==> src/rtl/silife_vga_row_fetch_pkg.sv <==
// Shared definitions for the VGA row feeder: FSM encodings, grid defaults
// and the wrapping next-row helper.
package silife_vga_row_fetch_pkg;

    localparam int DEF_WIDTH  = 32;
    localparam int DEF_HEIGHT = 32;

    typedef enum logic {
        ST_IDLE = 1'b0,
        ST_REQ  = 1'b1
    } fetch_state_t;

    // Row after 'row'; the last row of the grid wraps back to row 0.
    function automatic int silife_next_row(input int row, input int height);
        return (row >= height - 1) ? 0 : row + 1;
    endfunction

endpackage

==> src/rtl/silife_vga_row_fetch.sv <==
// Presents the currently scanned row's cells to the VGA stage, fetching rows
// over a req/ack port and prefetching the next row so scan-out never stalls.
module silife_vga_row_fetch
    import silife_vga_row_fetch_pkg::*;
#(
    parameter int WIDTH    = DEF_WIDTH,
    parameter int HEIGHT   = DEF_HEIGHT,
    parameter int ROW_BITS = $clog2(HEIGHT)
) (
    input  logic                clk,
    input  logic                reset_n,
    input  logic                i_enable,
    input  logic [ROW_BITS-1:0] i_row_select,
    output logic [WIDTH-1:0]    o_cells,
    output logic                o_mem_req,
    output logic [ROW_BITS-1:0] o_mem_row,
    input  logic                i_mem_ack,
    input  logic [WIDTH-1:0]    i_mem_data,
    output logic                o_underrun,
    input  logic                i_clr_underrun
);

    fetch_state_t        r_state;
    fetch_state_t        w_state_d;
    logic [ROW_BITS-1:0] r_req_row;
    logic [ROW_BITS-1:0] w_req_row_d;

    logic [ROW_BITS-1:0] r_cur_row;
    logic                r_cur_valid;
    logic [WIDTH-1:0]    r_disp;
    logic [WIDTH-1:0]    r_pf;
    logic [ROW_BITS-1:0] r_pf_row;
    logic                r_pf_valid;
    logic                r_underrun;
    logic                r_en_q;

    logic [WIDTH-1:0]    w_disp_d;
    logic                w_cur_valid_d;
    logic [WIDTH-1:0]    w_pf_d;
    logic [ROW_BITS-1:0] w_pf_row_d;
    logic                w_pf_valid_d;
    logic                w_underrun_set;

    logic                w_ack;
    logic                w_en_rise;
    logic                w_chg;
    logic [ROW_BITS-1:0] w_new_row;
    logic [ROW_BITS-1:0] w_new_next;
    logic [ROW_BITS-1:0] w_cur_next;
    logic                w_in_range;
    logic                w_cur_in_range;
    logic                w_pf_hit;
    logic                w_ack_cur;
    logic                w_ack_nxt;
    logic                w_demand;
    logic                w_pf_need;

    // A rising enable counts as a row change so the row is demand-fetched.
    assign w_ack          = i_mem_ack && (r_state == ST_REQ);
    assign w_en_rise      = i_enable && !r_en_q;
    assign w_chg          = i_enable && ((i_row_select != r_cur_row) || w_en_rise);
    assign w_new_row      = i_enable ? i_row_select : r_cur_row;
    assign w_new_next     = ROW_BITS'(silife_next_row(int'(w_new_row), HEIGHT));
    assign w_cur_next     = ROW_BITS'(silife_next_row(int'(r_cur_row), HEIGHT));
    assign w_in_range     = (int'(w_new_row) < HEIGHT);
    assign w_cur_in_range = (int'(r_cur_row) < HEIGHT);
    assign w_pf_hit       = r_pf_valid && (r_pf_row == w_new_row);

    // Returned data is routed against the row as it stands after this edge.
    assign w_ack_cur = w_ack && w_in_range && (r_req_row == w_new_row);
    assign w_ack_nxt = w_ack && w_in_range && (r_req_row == w_new_next);

    assign w_demand  = i_enable && r_en_q && !w_chg && w_cur_in_range && !r_cur_valid;
    assign w_pf_need = i_enable && !w_chg && r_cur_valid && !r_pf_valid;

    always_ff @(posedge clk or negedge reset_n) begin
        if (!reset_n) begin
            r_state   <= ST_IDLE;
            r_req_row <= '0;
        end else begin
            r_state   <= w_state_d;
            r_req_row <= w_req_row_d;
        end
    end

    // A raised request is held until acked; demand beats prefetch.
    always_comb begin
        w_state_d   = r_state;
        w_req_row_d = r_req_row;
        case (r_state)
            ST_IDLE: begin
                if (w_demand) begin
                    w_state_d   = ST_REQ;
                    w_req_row_d = r_cur_row;
                end else if (w_pf_need) begin
                    w_state_d   = ST_REQ;
                    w_req_row_d = w_cur_next;
                end
            end
            ST_REQ: begin
                if (w_ack) begin
                    w_state_d = ST_IDLE;
                end
            end
            default: w_state_d = ST_IDLE;
        endcase
    end

    always_comb begin
        o_mem_req = (r_state == ST_REQ);
        o_mem_row = r_req_row;
    end

    always_comb begin
        w_disp_d       = r_disp;
        w_cur_valid_d  = r_cur_valid;
        w_pf_d         = r_pf;
        w_pf_row_d     = r_pf_row;
        w_pf_valid_d   = r_pf_valid;
        w_underrun_set = 1'b0;
        if (!i_enable) begin
            w_disp_d      = '0;
            w_cur_valid_d = 1'b0;
            w_pf_valid_d  = 1'b0;
        end else begin
            if (w_chg) begin
                if (!w_in_range) begin
                    w_disp_d      = '0;
                    w_cur_valid_d = 1'b0;
                end else if (w_pf_hit) begin
                    w_disp_d      = r_pf;
                    w_cur_valid_d = 1'b1;
                end else if (w_ack_cur) begin
                    w_disp_d      = i_mem_data;
                    w_cur_valid_d = 1'b1;
                end else begin
                    w_disp_d       = '0;
                    w_cur_valid_d  = 1'b0;
                    w_underrun_set = !w_en_rise;
                end
            end else if (w_ack_cur) begin
                w_disp_d      = i_mem_data;
                w_cur_valid_d = 1'b1;
            end

            if (w_ack_nxt) begin
                w_pf_d       = i_mem_data;
                w_pf_row_d   = r_req_row;
                w_pf_valid_d = 1'b1;
            end else if (w_chg) begin
                w_pf_valid_d = 1'b0;
            end
        end
    end

    always_ff @(posedge clk or negedge reset_n) begin
        if (!reset_n) begin
            r_cur_row   <= '0;
            r_cur_valid <= 1'b0;
            r_disp      <= '0;
            r_pf        <= '0;
            r_pf_row    <= '0;
            r_pf_valid  <= 1'b0;
            r_underrun  <= 1'b0;
            r_en_q      <= 1'b0;
        end else begin
            r_cur_row   <= w_new_row;
            r_cur_valid <= w_cur_valid_d;
            r_disp      <= w_disp_d;
            r_pf        <= w_pf_d;
            r_pf_row    <= w_pf_row_d;
            r_pf_valid  <= w_pf_valid_d;
            r_en_q      <= i_enable;
            if (w_underrun_set) begin
                r_underrun <= 1'b1;
            end else if (i_clr_underrun) begin
                r_underrun <= 1'b0;
            end
        end
    end

    assign o_cells    = r_disp;
    assign o_underrun = r_underrun;

endmodule
==> config.mk <==
export PLATFORM = asap7
export DESIGN_NAME = silife_vga_row_fetch
export DESIGN_NICKNAME = d
export VERILOG_FILES = /design/src/rtl/silife_vga_row_fetch_pkg.sv /design/src/rtl/silife_vga_row_fetch.sv
export SDC_FILE = /design/constraint.sdc
export NUM_CORES = 1
export LEC_CHECK = 0
export ABC_AREA = 1
export BUFFER_PORTS_ARGS = -buffer_cell BUFx3_ASAP7_75t_R
export CAP_MARGIN = 20
export CORE_ASPECT_RATIO = 0.8
export CORE_MARGIN = 1.5
export CORE_UTILIZATION = 54
export CORNER = BC
export DETAILED_ROUTE_END_ITERATION = 8
export PLACE_DENSITY = 0.79
export RECOVER_POWER = 50
export SLEW_MARGIN = 0
export SYNTH_ARGS = -nofsm -noshare
export SYNTH_HDL_FRONTEND = slang
export SYNTH_SLANG_ARGS = --single-unit
==> constraint.sdc <==
# times in ps, capacitances in fF
create_clock -name clk -period 250 [get_ports clk]
set_input_delay 50 -clock clk [delete_from_list [all_inputs] [get_ports clk]]
set_output_delay 50 -clock clk [all_outputs]
set_load 5 [all_outputs]
==> results of run 1 <==
registers in the layout, summed over array words and instances, names as in the netlist:
register and cells:
r_en_q 1, o_mem_req 1, o_mem_row 5, r_cur_row 5, o_cells 32, r_pf_valid 1, r_pf 32, r_cur_valid 1
o_underrun 1, r_pf_row 5
kinds of logic (layout without fill, tap and decap cells):
group	after synthesis	in the layout	synth area share
simple gates	303	303	0.355
flops	84	84	0.342
buf+inv	146	278	0.100
xor+xnor	13	13	0.0224
other cells	1	84	0.000469
compound gates	145	145	0.180
cell type report:
type	count	area, µm²
Fill cell	857	57.9
Multi-Input combinational cell	461	52.2
Timing Repair Buffer	160	15.5
Clock buffer	13	1.52
Inverter	104	4.71
Clock inverter	1	0.0875
Tap cell	86	2.51
Tie cell	84	3.67
Sequential cell	84	31.8
what timing repair did:
action | CTS | global route
hold buffers | 0 | 0
endpoints found under the setup margin | 0 | 2
gates resized for setup | 0 | 2
setup buffers | 0 | 0
where the power goes:
part	internal, mW	total (mW)	switching [mW]
Clock	0.147	0.316	0.168
Sequential	0.366	0.392	0.0255
Combinational	0.271	0.746	0.474
cell usage after synthesis (all sizes together) (3+ instances only):
cell and number:
AND2 6, AO21 4, AOI21 80, BUF 42
DFFASRHQN 84, INV 104, NAND2 105, NAND3 4
NOR2 113, NOR3 73, OA21 3, OAI21 57
XNOR2 3, XOR2 10
critical path: stages, from the launching register on:
cell         delay, ps
DFFASRHQNx1         56
BUFx3               23
XNOR2x2             22
NOR2x1               9
NAND2x1             13
OA21x2              26
INVx2               14
BUFx3               24
NOR3x1              14
NOR2x1              11
OAI21x1             10
worst max path at each step:
stage               slack, ps           to    startpoint
floorplan                   3  r_pf_row[4]      i_enable
finish                      8  o_cells[31]  r_cur_row[2]
CTS                        11  o_cells[31]  r_cur_row[2]
global route                3  o_cells[31]  r_cur_row[2]
global placement           -9  o_cells[12]      i_enable
detailed placement        -13  o_cells[24]      i_enable
stage by stage:
| stage | hold WS, ps | cell area (µm²) | std cells | worst slack [ps] | power, mW |
|---|---|---|---|---|---|
| final | 13.4 | 112 | 993 | 7.80 | 1.45 |
| after global routing | 11.6 | 112 | 993 | 3.07 | 1.50 |
| after CTS | 9.80 | 112 | 993 | 10.8 | 1.46 |
| after detailed placement | 39.1 | 110 | 979 | -13.3 | 1.15 |
| after global placement | 38.1 | 110 | 979 | -9.39 | 1.14 |
| after floorplan | 33.1 | 96.8 | 775 | 2.82 | 0.941 |
routing by layer:
layer | GRT usage | up-vias | part of all wire
M7 | 0 | - | 0
M6 | 0 | 0 | 0
M5 | 0.0191 | 0 | 0.027
M4 | 0.0275 | 58 | 0.10
M3 | 0.188 | 399 | 0.50
M2 | 0.205 | 3571 | 0.37
M1 | - | 2494 | -
==> results.toml, run 1 <==
[min_path]
hp-start = "i_mem_data[2]"
whs_path_depth = 3
hold_end = "r_pf[2]"
hp-class = "in2reg"

[floorplan]
die_area_um2 = 261
die_h_um = 14.8
pin_count = 81
initial_core_util = 0.549
rows = 43
die_x_um = 17.7
core_um2 = 170

[clocking]
numCtsBuffers = 9
htreeDepth = 3
cts_sinks = 84
cts_buffer_depth = 2
cts_tree = "done"
root_buffer = "BUFx4"
clk_latency_ps = 49
clkTransAtPathRegs_ps = 19

[finish]
final_nets = 946
drive_gt1_frac = 0.244
syn_to_final_growth_pct = 20.1
antenna_cells = 0
final_util = 0.659
final_cell_mix = "132 x BUFx3, 104 x NOR2x1, 98 x NAND2x1, 97 x INVx1"
layout_commonest_cell = "BUFx3"

[sta]
final-setup-viol-count = 0
fmax_mhz = 4130
worstMarginPinSlew_ps = 291
slew_violations = 0
rsz0062_at_grt = "no"
min_period_ps = 242
hold_viol = 0
fin_skew_ps = 3.34
finalSetupTns_ps = 0
layout_worst_path_cycle_share = 0.969
relSlewSlack = 0.0892

[yosys]
yosys-top-cells-area = "DFFASRHQNx1 34%, NOR3x1 12%, AOI21x1 10%"
yosysTopAreaCell = "DFFASRHQNx1"
yosys_warnings = 1
syn-cell-area_um2 = 93.2
async_flop_share = 1.00
syn-instance-count = 692
syn_area_per_cell_um2 = 0.135
ys_seq_elements = 84
seq_area_frac_synth = 0.342
yosysTopAreaCellShare = 0.342
yosysUniqueCellTypes = 27
ys.flop_type = "DFFASRHQNx1"

[power_and_ir_drop]
ir_worst_vdd_mv = 5.75
pwr_density_cell_nw_per_um2 = 13000
leakage_nw = 57.4

[global_route]
grt_max_degree = 85
grt_pass1_wl_mm = 3.09
grt_usage = 0.0906
grt_pass1_vias = 6301
grt_overflow = 0

[routing]
drtIter0Drc = 85
wl_m3_um = 938
wl_m2_um = 694
drc = 0
firstDrtPassIters = 4
routedWlPerCell_um = 1.89
via_per_inst = 6.57
routed_wl_mm = 1.88
ant_nets = 0
vias = 6522
wl_m4_um = 195

[worst_setup_path]
rrSetupSlack_ps = 8
cp.arrival_ps = 277
crit_type = "reg2reg"
worst_setup_path_start_kind = "flip-flop"
r2r_start = "r_cur_row[2]"
crit_fanout = 7
timing.rr.end = "o_cells[31]"
reg2reg_depth = 10
end_kind = "flip-flop"
required_ps = 285

[flow_run]
cap_violations = 0

[placed_design]
dp_hpwl_mm = 1.47
place_congestion = 0.565
io_buffers = 80

[run_status]
status = "finished clean"
(Power assumes the default switching activity.)
==> inputs of run 2 (changes only) <==
Settings changed: CORE_ASPECT_RATIO 0.8 to 0.5.
==> results.toml, run 2 (same netlist as run 1, synthesis figures left out) <==
[run_status]
status = "finished clean"

[placed_design]
dp_hpwl_mm = 1.51
io_buffers = 80
place_congestion = 0.578
placed_cell_area_um2 = 111

[sta]
min_period_ps = 244
fmax_mhz = 4110
layout_worst_path_cycle_share = 0.974
finalSetupTns_ps = 0
worstMarginPinSlew_ps = 157
fin_skew_ps = 4.18
rsz0062_at_grt = "yes"
slew_violations = 0
final-setup-viol-count = 0
hold_viol = 0
relSlewSlack = 0.509

[clocking]
hold_buffers = 0
htreeDepth = 3
root_buffer = "BUFx4"
clkTransAtPathRegs_ps = 24
cts_buffer_depth = 2
clk_latency_ps = 51
cts_tree = "done"
numCtsBuffers = 9
cts_sinks = 84

[routing]
drtIter0Drc = 142
via_per_inst = 6.55
drc = 0
routedWlPerCell_um = 1.92
firstDrtPassIters = 4
vias = 6481
routed_wl_mm = 1.90
ant_nets = 0

[floorplan]
die_h_um = 12.3
core_um2 = 165
initial_core_util = 0.565
pin_count = 81
die_x_um = 21.6
rows = 33
die_area_um2 = 265

[power_and_ir_drop]
p_clk_frac = 0.221
pwr_density_cell_nw_per_um2 = 12600
p_int_mw = 0.721
switching_share = 0.491
p_switching_mw = 0.696
leakage_nw = 58.8
power.total_mw = 1.42
ir_worst_vdd_mv = 8.76
combinationalPowerShare = 0.503
seq_power_share = 0.276

[worst_setup_path]
cpPeakStageDelay_ps = 58
end_kind = "flip-flop"
cpLargestDelayFamily = "simple AND/OR/NAND/NOR gates"
worstPathCellList = "NOR2x2, INVx2, NAND2x2, NOR2x1, NOR2x1, NAND2x1, INVx1, NOR2x1, NAND2x2, BUFx6f, NOR3x1, NOR2x1"
crit_buf_inv = 3
crit_type = "reg2reg"
required_ps = 286
crit_fanout = 14
slowest_stage = "DFFASRHQNx1"
cp.arrival_ps = 280
crit_path_frequent_cell = "NOR2x1"
worst_setup_path_start_kind = "flip-flop"

[finish]
nFillCells = 833
drive_gt1_frac = 0.259
layout_commonest_cell = "BUFx3"
finish.instance_area_um2 = 113
syn_to_final_growth_pct = 21.1
final_cell_mix = "150 x BUFx3, 104 x NOR2x1, 97 x INVx1, 97 x NAND2x1"
final_util = 0.684
seqCellArea_um2 = 31.8
antenna_cells = 0
final_nets = 961
multi_input_area_um2 = 52.2

[global_route]
grt_usage = 0.0907
grt_pass1_wl_mm = 3.09
grt_overflow = 0
grt_max_degree = 46
grt_pass1_vias = 6150

[min_path]
hp-class = "in2reg"

[flow_run]
cap_violations = 0
==> run 2: changes by cell type in the layout (fill, tap and decap cells not counted) <==
| cell | change |
|---|---|
| INVx4 | +2 |
| NAND2x1 | -1 |
| NAND2x2 | +1 |
| BUFx6f | -2 |
| BUFx10 | -1 |
| BUFx8 | -3 |
| CKINVDCx5p33 | +2 |
| INVx3 | +1 |
| BUFx3 | +18 |
==> run 2: power groups by stage <==
stage / Clock (mW) / Combinational, mW / Sequential (mW)
2_1_floorplan: 0 / 0.542 / 0.399
3_3_place_gp: 0 / 0.706 / 0.401
3_5_place_dp: 0 / 0.711 / 0.402
4_1_cts: 0.316 / 0.712 / 0.391
5_1_grt: 0.332 / 0.743 / 0.393
6_report: 0.313 / 0.714 / 0.391
==> run 2: path summary, 6_finish.rpt <==
check                               start           end  slack, ps  cells after the start
min reg2reg                  o_mem_row[4]  o_mem_row[4]         38                      1
min in group asynchronous         reset_n  r_cur_row[2]         27                      1
max                          r_cur_row[2]      r_pf[21]          6                     12
max reg2reg                  r_cur_row[2]      r_pf[21]          6                     12
min                        i_mem_data[18]      r_pf[18]         11                      3
max in group asynchronous         reset_n   o_cells[28]        127                      2
==> run 2: metrics by stage <==
stage,instances,worst slack (ps),hold WS [ps]
after global placement,968,-15.2,38.0
after CTS,984,1.18,10.1
after detailed placement,968,-16.0,38.1
after floorplan,775,2.82,33.1
after global routing,990,-2.19,9.10
final,990,6.41,11.2
==> run 2: area by class of cell <==
type | count | share of cell area
Clock buffer | 10 | 0.00878
Inverter | 104 | 0.0417
Tie cell | 84 | 0.0325
Multi-Input combinational cell | 461 | 0.463
Tap cell | 66 | 0.0170
Clock inverter | 6 | 0.00865
Sequential cell | 84 | 0.282
Timing Repair Buffer | 175 | 0.147
==> run 2: worst register-to-register path, delay by kind of cell (launching register included) <==
family,cells,stage delay (ps)
and+or+nand+nor,9,130
DFF,1,58
buffers and inverters,3,43
==> run 2: per-layer routing <==
metal	routed length (µm)	share of wire	global-route usage	up-vias
M1	-	-	-	2526
M2	719	0.38	0.218	3527
M3	923	0.49	0.180	355
M4	192	0.10	0.0240	73
M5	65	0.034	0.0199	0
M6	0	0	0	0
M7	0	0	0	-
==> run 2: repair_timing <==
| action | CTS | global route |
|---|---|---|
| resized for setup | 0 | 2 |
| setup buffers | 0 | 6 |
| hold endpoints to repair | 0 | 0 |
| setup endpoints to repair | 0 | 63 |
==> inputs of run 3 (changes only) <==
Settings changed: PLACE_DENSITY 0.79 to 0.82.
==> results.toml, run 3 (same netlist as run 1, synthesis figures left out) <==
[clocking]
numCtsBuffers = 9
root_buffer = "BUFx4"
cts_tree = "done"
cts_sinks = 84
htreeDepth = 3
clk_latency_ps = 50
cts_buffer_depth = 2
clkTransAtPathRegs_ps = 23

[sta]
holdWs_ps = 12.1
rsz0062_at_grt = "no"
worstMarginPinSlew_ps = 182
final-setup-viol-count = 0
hold_viol = 0
fin_skew_ps = 4.28
min_period_ps = 243
fmax_mhz = 4120
finalSetupTns_ps = 0
layout_worst_path_cycle_share = 0.971
slew_violations = 0
relSlewSlack = 0.432
timing.final.ws_setup_ps = 7.34

[routing]
routed_wl_mm = 1.88
drtIter0Drc = 162
routedWlPerCell_um = 1.92
drc = 0
wl_m3_um = 941
wl_m4_um = 194
via_per_inst = 6.60
firstDrtPassIters = 3
ant_nets = 0
vias = 6460
wl_m2_um = 681

[worst_setup_path]
rrSetupSlack_ps = 7
cp.arrival_ps = 278
worst_setup_path_start_kind = "flip-flop"
required_ps = 286
crit_path_end = "o_cells[21]"
worstSetupPathDepth = 12
crit_fanout = 18
cpLargestDelayFamily = "simple AND/OR/NAND/NOR gates"
reg2reg_depth = 12
crit_start = "r_cur_row[2]"
end_kind = "flip-flop"
slowest_stage = "DFFASRHQNx1"
crit_type = "reg2reg"
cpPeakStageDelay_ps = 45
r2r_start = "r_cur_row[2]"
worstPathCellList = "BUFx6f, NOR2x2, INVx2, NAND2x2, NOR2x1, NOR2x1, NOR2x1, NAND2x1, OAI21x1, OAI21x1, BUFx6f, OAI21x1"
crit_buf_inv = 3
timing.rr.end = "o_cells[21]"

[finish]
nFillCells = 895
final_cell_mix = "136 x BUFx3, 104 x NOR2x1, 98 x INVx1, 98 x NAND2x1"
layout_commonest_cell = "BUFx3"
syn_to_final_growth_pct = 20.1
finish.instance_area_um2 = 112
antenna_cells = 0
drive_gt1_frac = 0.248
instances_no_fill = 979
final_nets = 950

[floorplan]
pin_count = 81
core_um2 = 165
initial_core_util = 0.565
die_x_um = 21.6
die_h_um = 12.3
die_area_um2 = 265
rows = 33

[placed_design]
place_inst = 958
io_buffers = 80
placed_cell_area_um2 = 110
dp_slack_ps = -16.7
dp_hpwl_mm = 1.49
place_congestion = 0.566

[min_path]
hp-start = "i_mem_data[12]"
whs_path_depth = 3
hp-class = "in2reg"

[global_route]
grt_pass1_vias = 6344
grt_pass1_wl_mm = 3.13
grt_usage = 0.0909
grt_max_degree = 47
grt_overflow = 0

[run_status]
status = "finished clean"

[flow_run]
cap_violations = 0

[power_and_ir_drop]
seq_power_share = 0.275
p_clk_frac = 0.219
pwr_density_cell_nw_per_um2 = 12700
combinationalPowerShare = 0.506
leakage_nw = 58.1
p_switching_mw = 0.696
switching_share = 0.490
p_int_mw = 0.724
ir_worst_vdd_mv = 5.16
run 3: cell count changes in the layout (fill, tap and decap cells not counted), sizes merged:
cell,before,now
INV,108,109
CKINVDC,2,1
BUF,185,174
run 3: power groups by stage:
stage / Combinational (mW) / Sequential [mW] / Clock [mW]
after floorplan: 0.542 / 0.399 / 0
after global placement: 0.708 / 0.402 / 0
after detailed placement: 0.712 / 0.402 / 0
after CTS: 0.715 / 0.391 / 0.313
after global routing: 0.746 / 0.392 / 0.329
final: 0.718 / 0.390 / 0.311
run 3: cell type report:
cell class	instances	area, µm²	share of cell area
multi-input cells	461	52.2	0.466
flip-flops and latches	84	31.8	0.284
repair buffers	164	15.9	0.142
inverters	104	4.69	0.0419
tie cells	84	3.67	0.0328
well taps	66	1.92	0.0172
clock buffers	10	0.991	0.00885
clock inverters	6	0.787	0.00703
run 3: worst min path at each step:
| stage | endpoint | slack (ps) |
|---|---|---|
| final | r_pf[12] | 12 |
| after global routing | r_pf[12] | 11 |
| after CTS | r_pf_row[0] | 10 |
| after detailed placement | o_mem_row[4] | 38 |
| after global placement | o_mem_row[4] | 38 |
| after floorplan | o_cells[0] | 33 |
run 3: per-stage QoR:
| step | utilization | power (mW) |
|---|---|---|
| 2_1_floorplan | - | 0.941 |
| 3_3_place_gp | 0.665 | 1.11 |
| 3_5_place_dp | 0.665 | 1.11 |
| 4_1_cts | 0.676 | 1.42 |
| 5_1_grt | 0.679 | 1.47 |
| 6_report | 0.679 | 1.42 |
run 3: tightest hold or removal path: stages:
cell and delay [ps]:
BUFx3 11, NOR3x1 8, NOR2x1 7
run 3: what timing repair did:
item                                    CTS  global route
gates resized for setup                   0             2
setup buffers                             1             4
hold buffers                              0             0
gates cloned                              0             0
endpoints found under the setup margin    9            15
hold endpoints to repair                  0             0
pin swaps                                 0             4
run 3: layer usage:
metal / up-vias / share of wire / GRT usage
M3: 376 / 0.50 / 0.189
M1: 2503 / - / -
M5: 0 / 0.035 / 0.0223
M6: 0 / 0 / 0
M4: 65 / 0.10 / 0.0202
M7: - / 0 / 0
M2: 3516 / 0.36 / 0.209
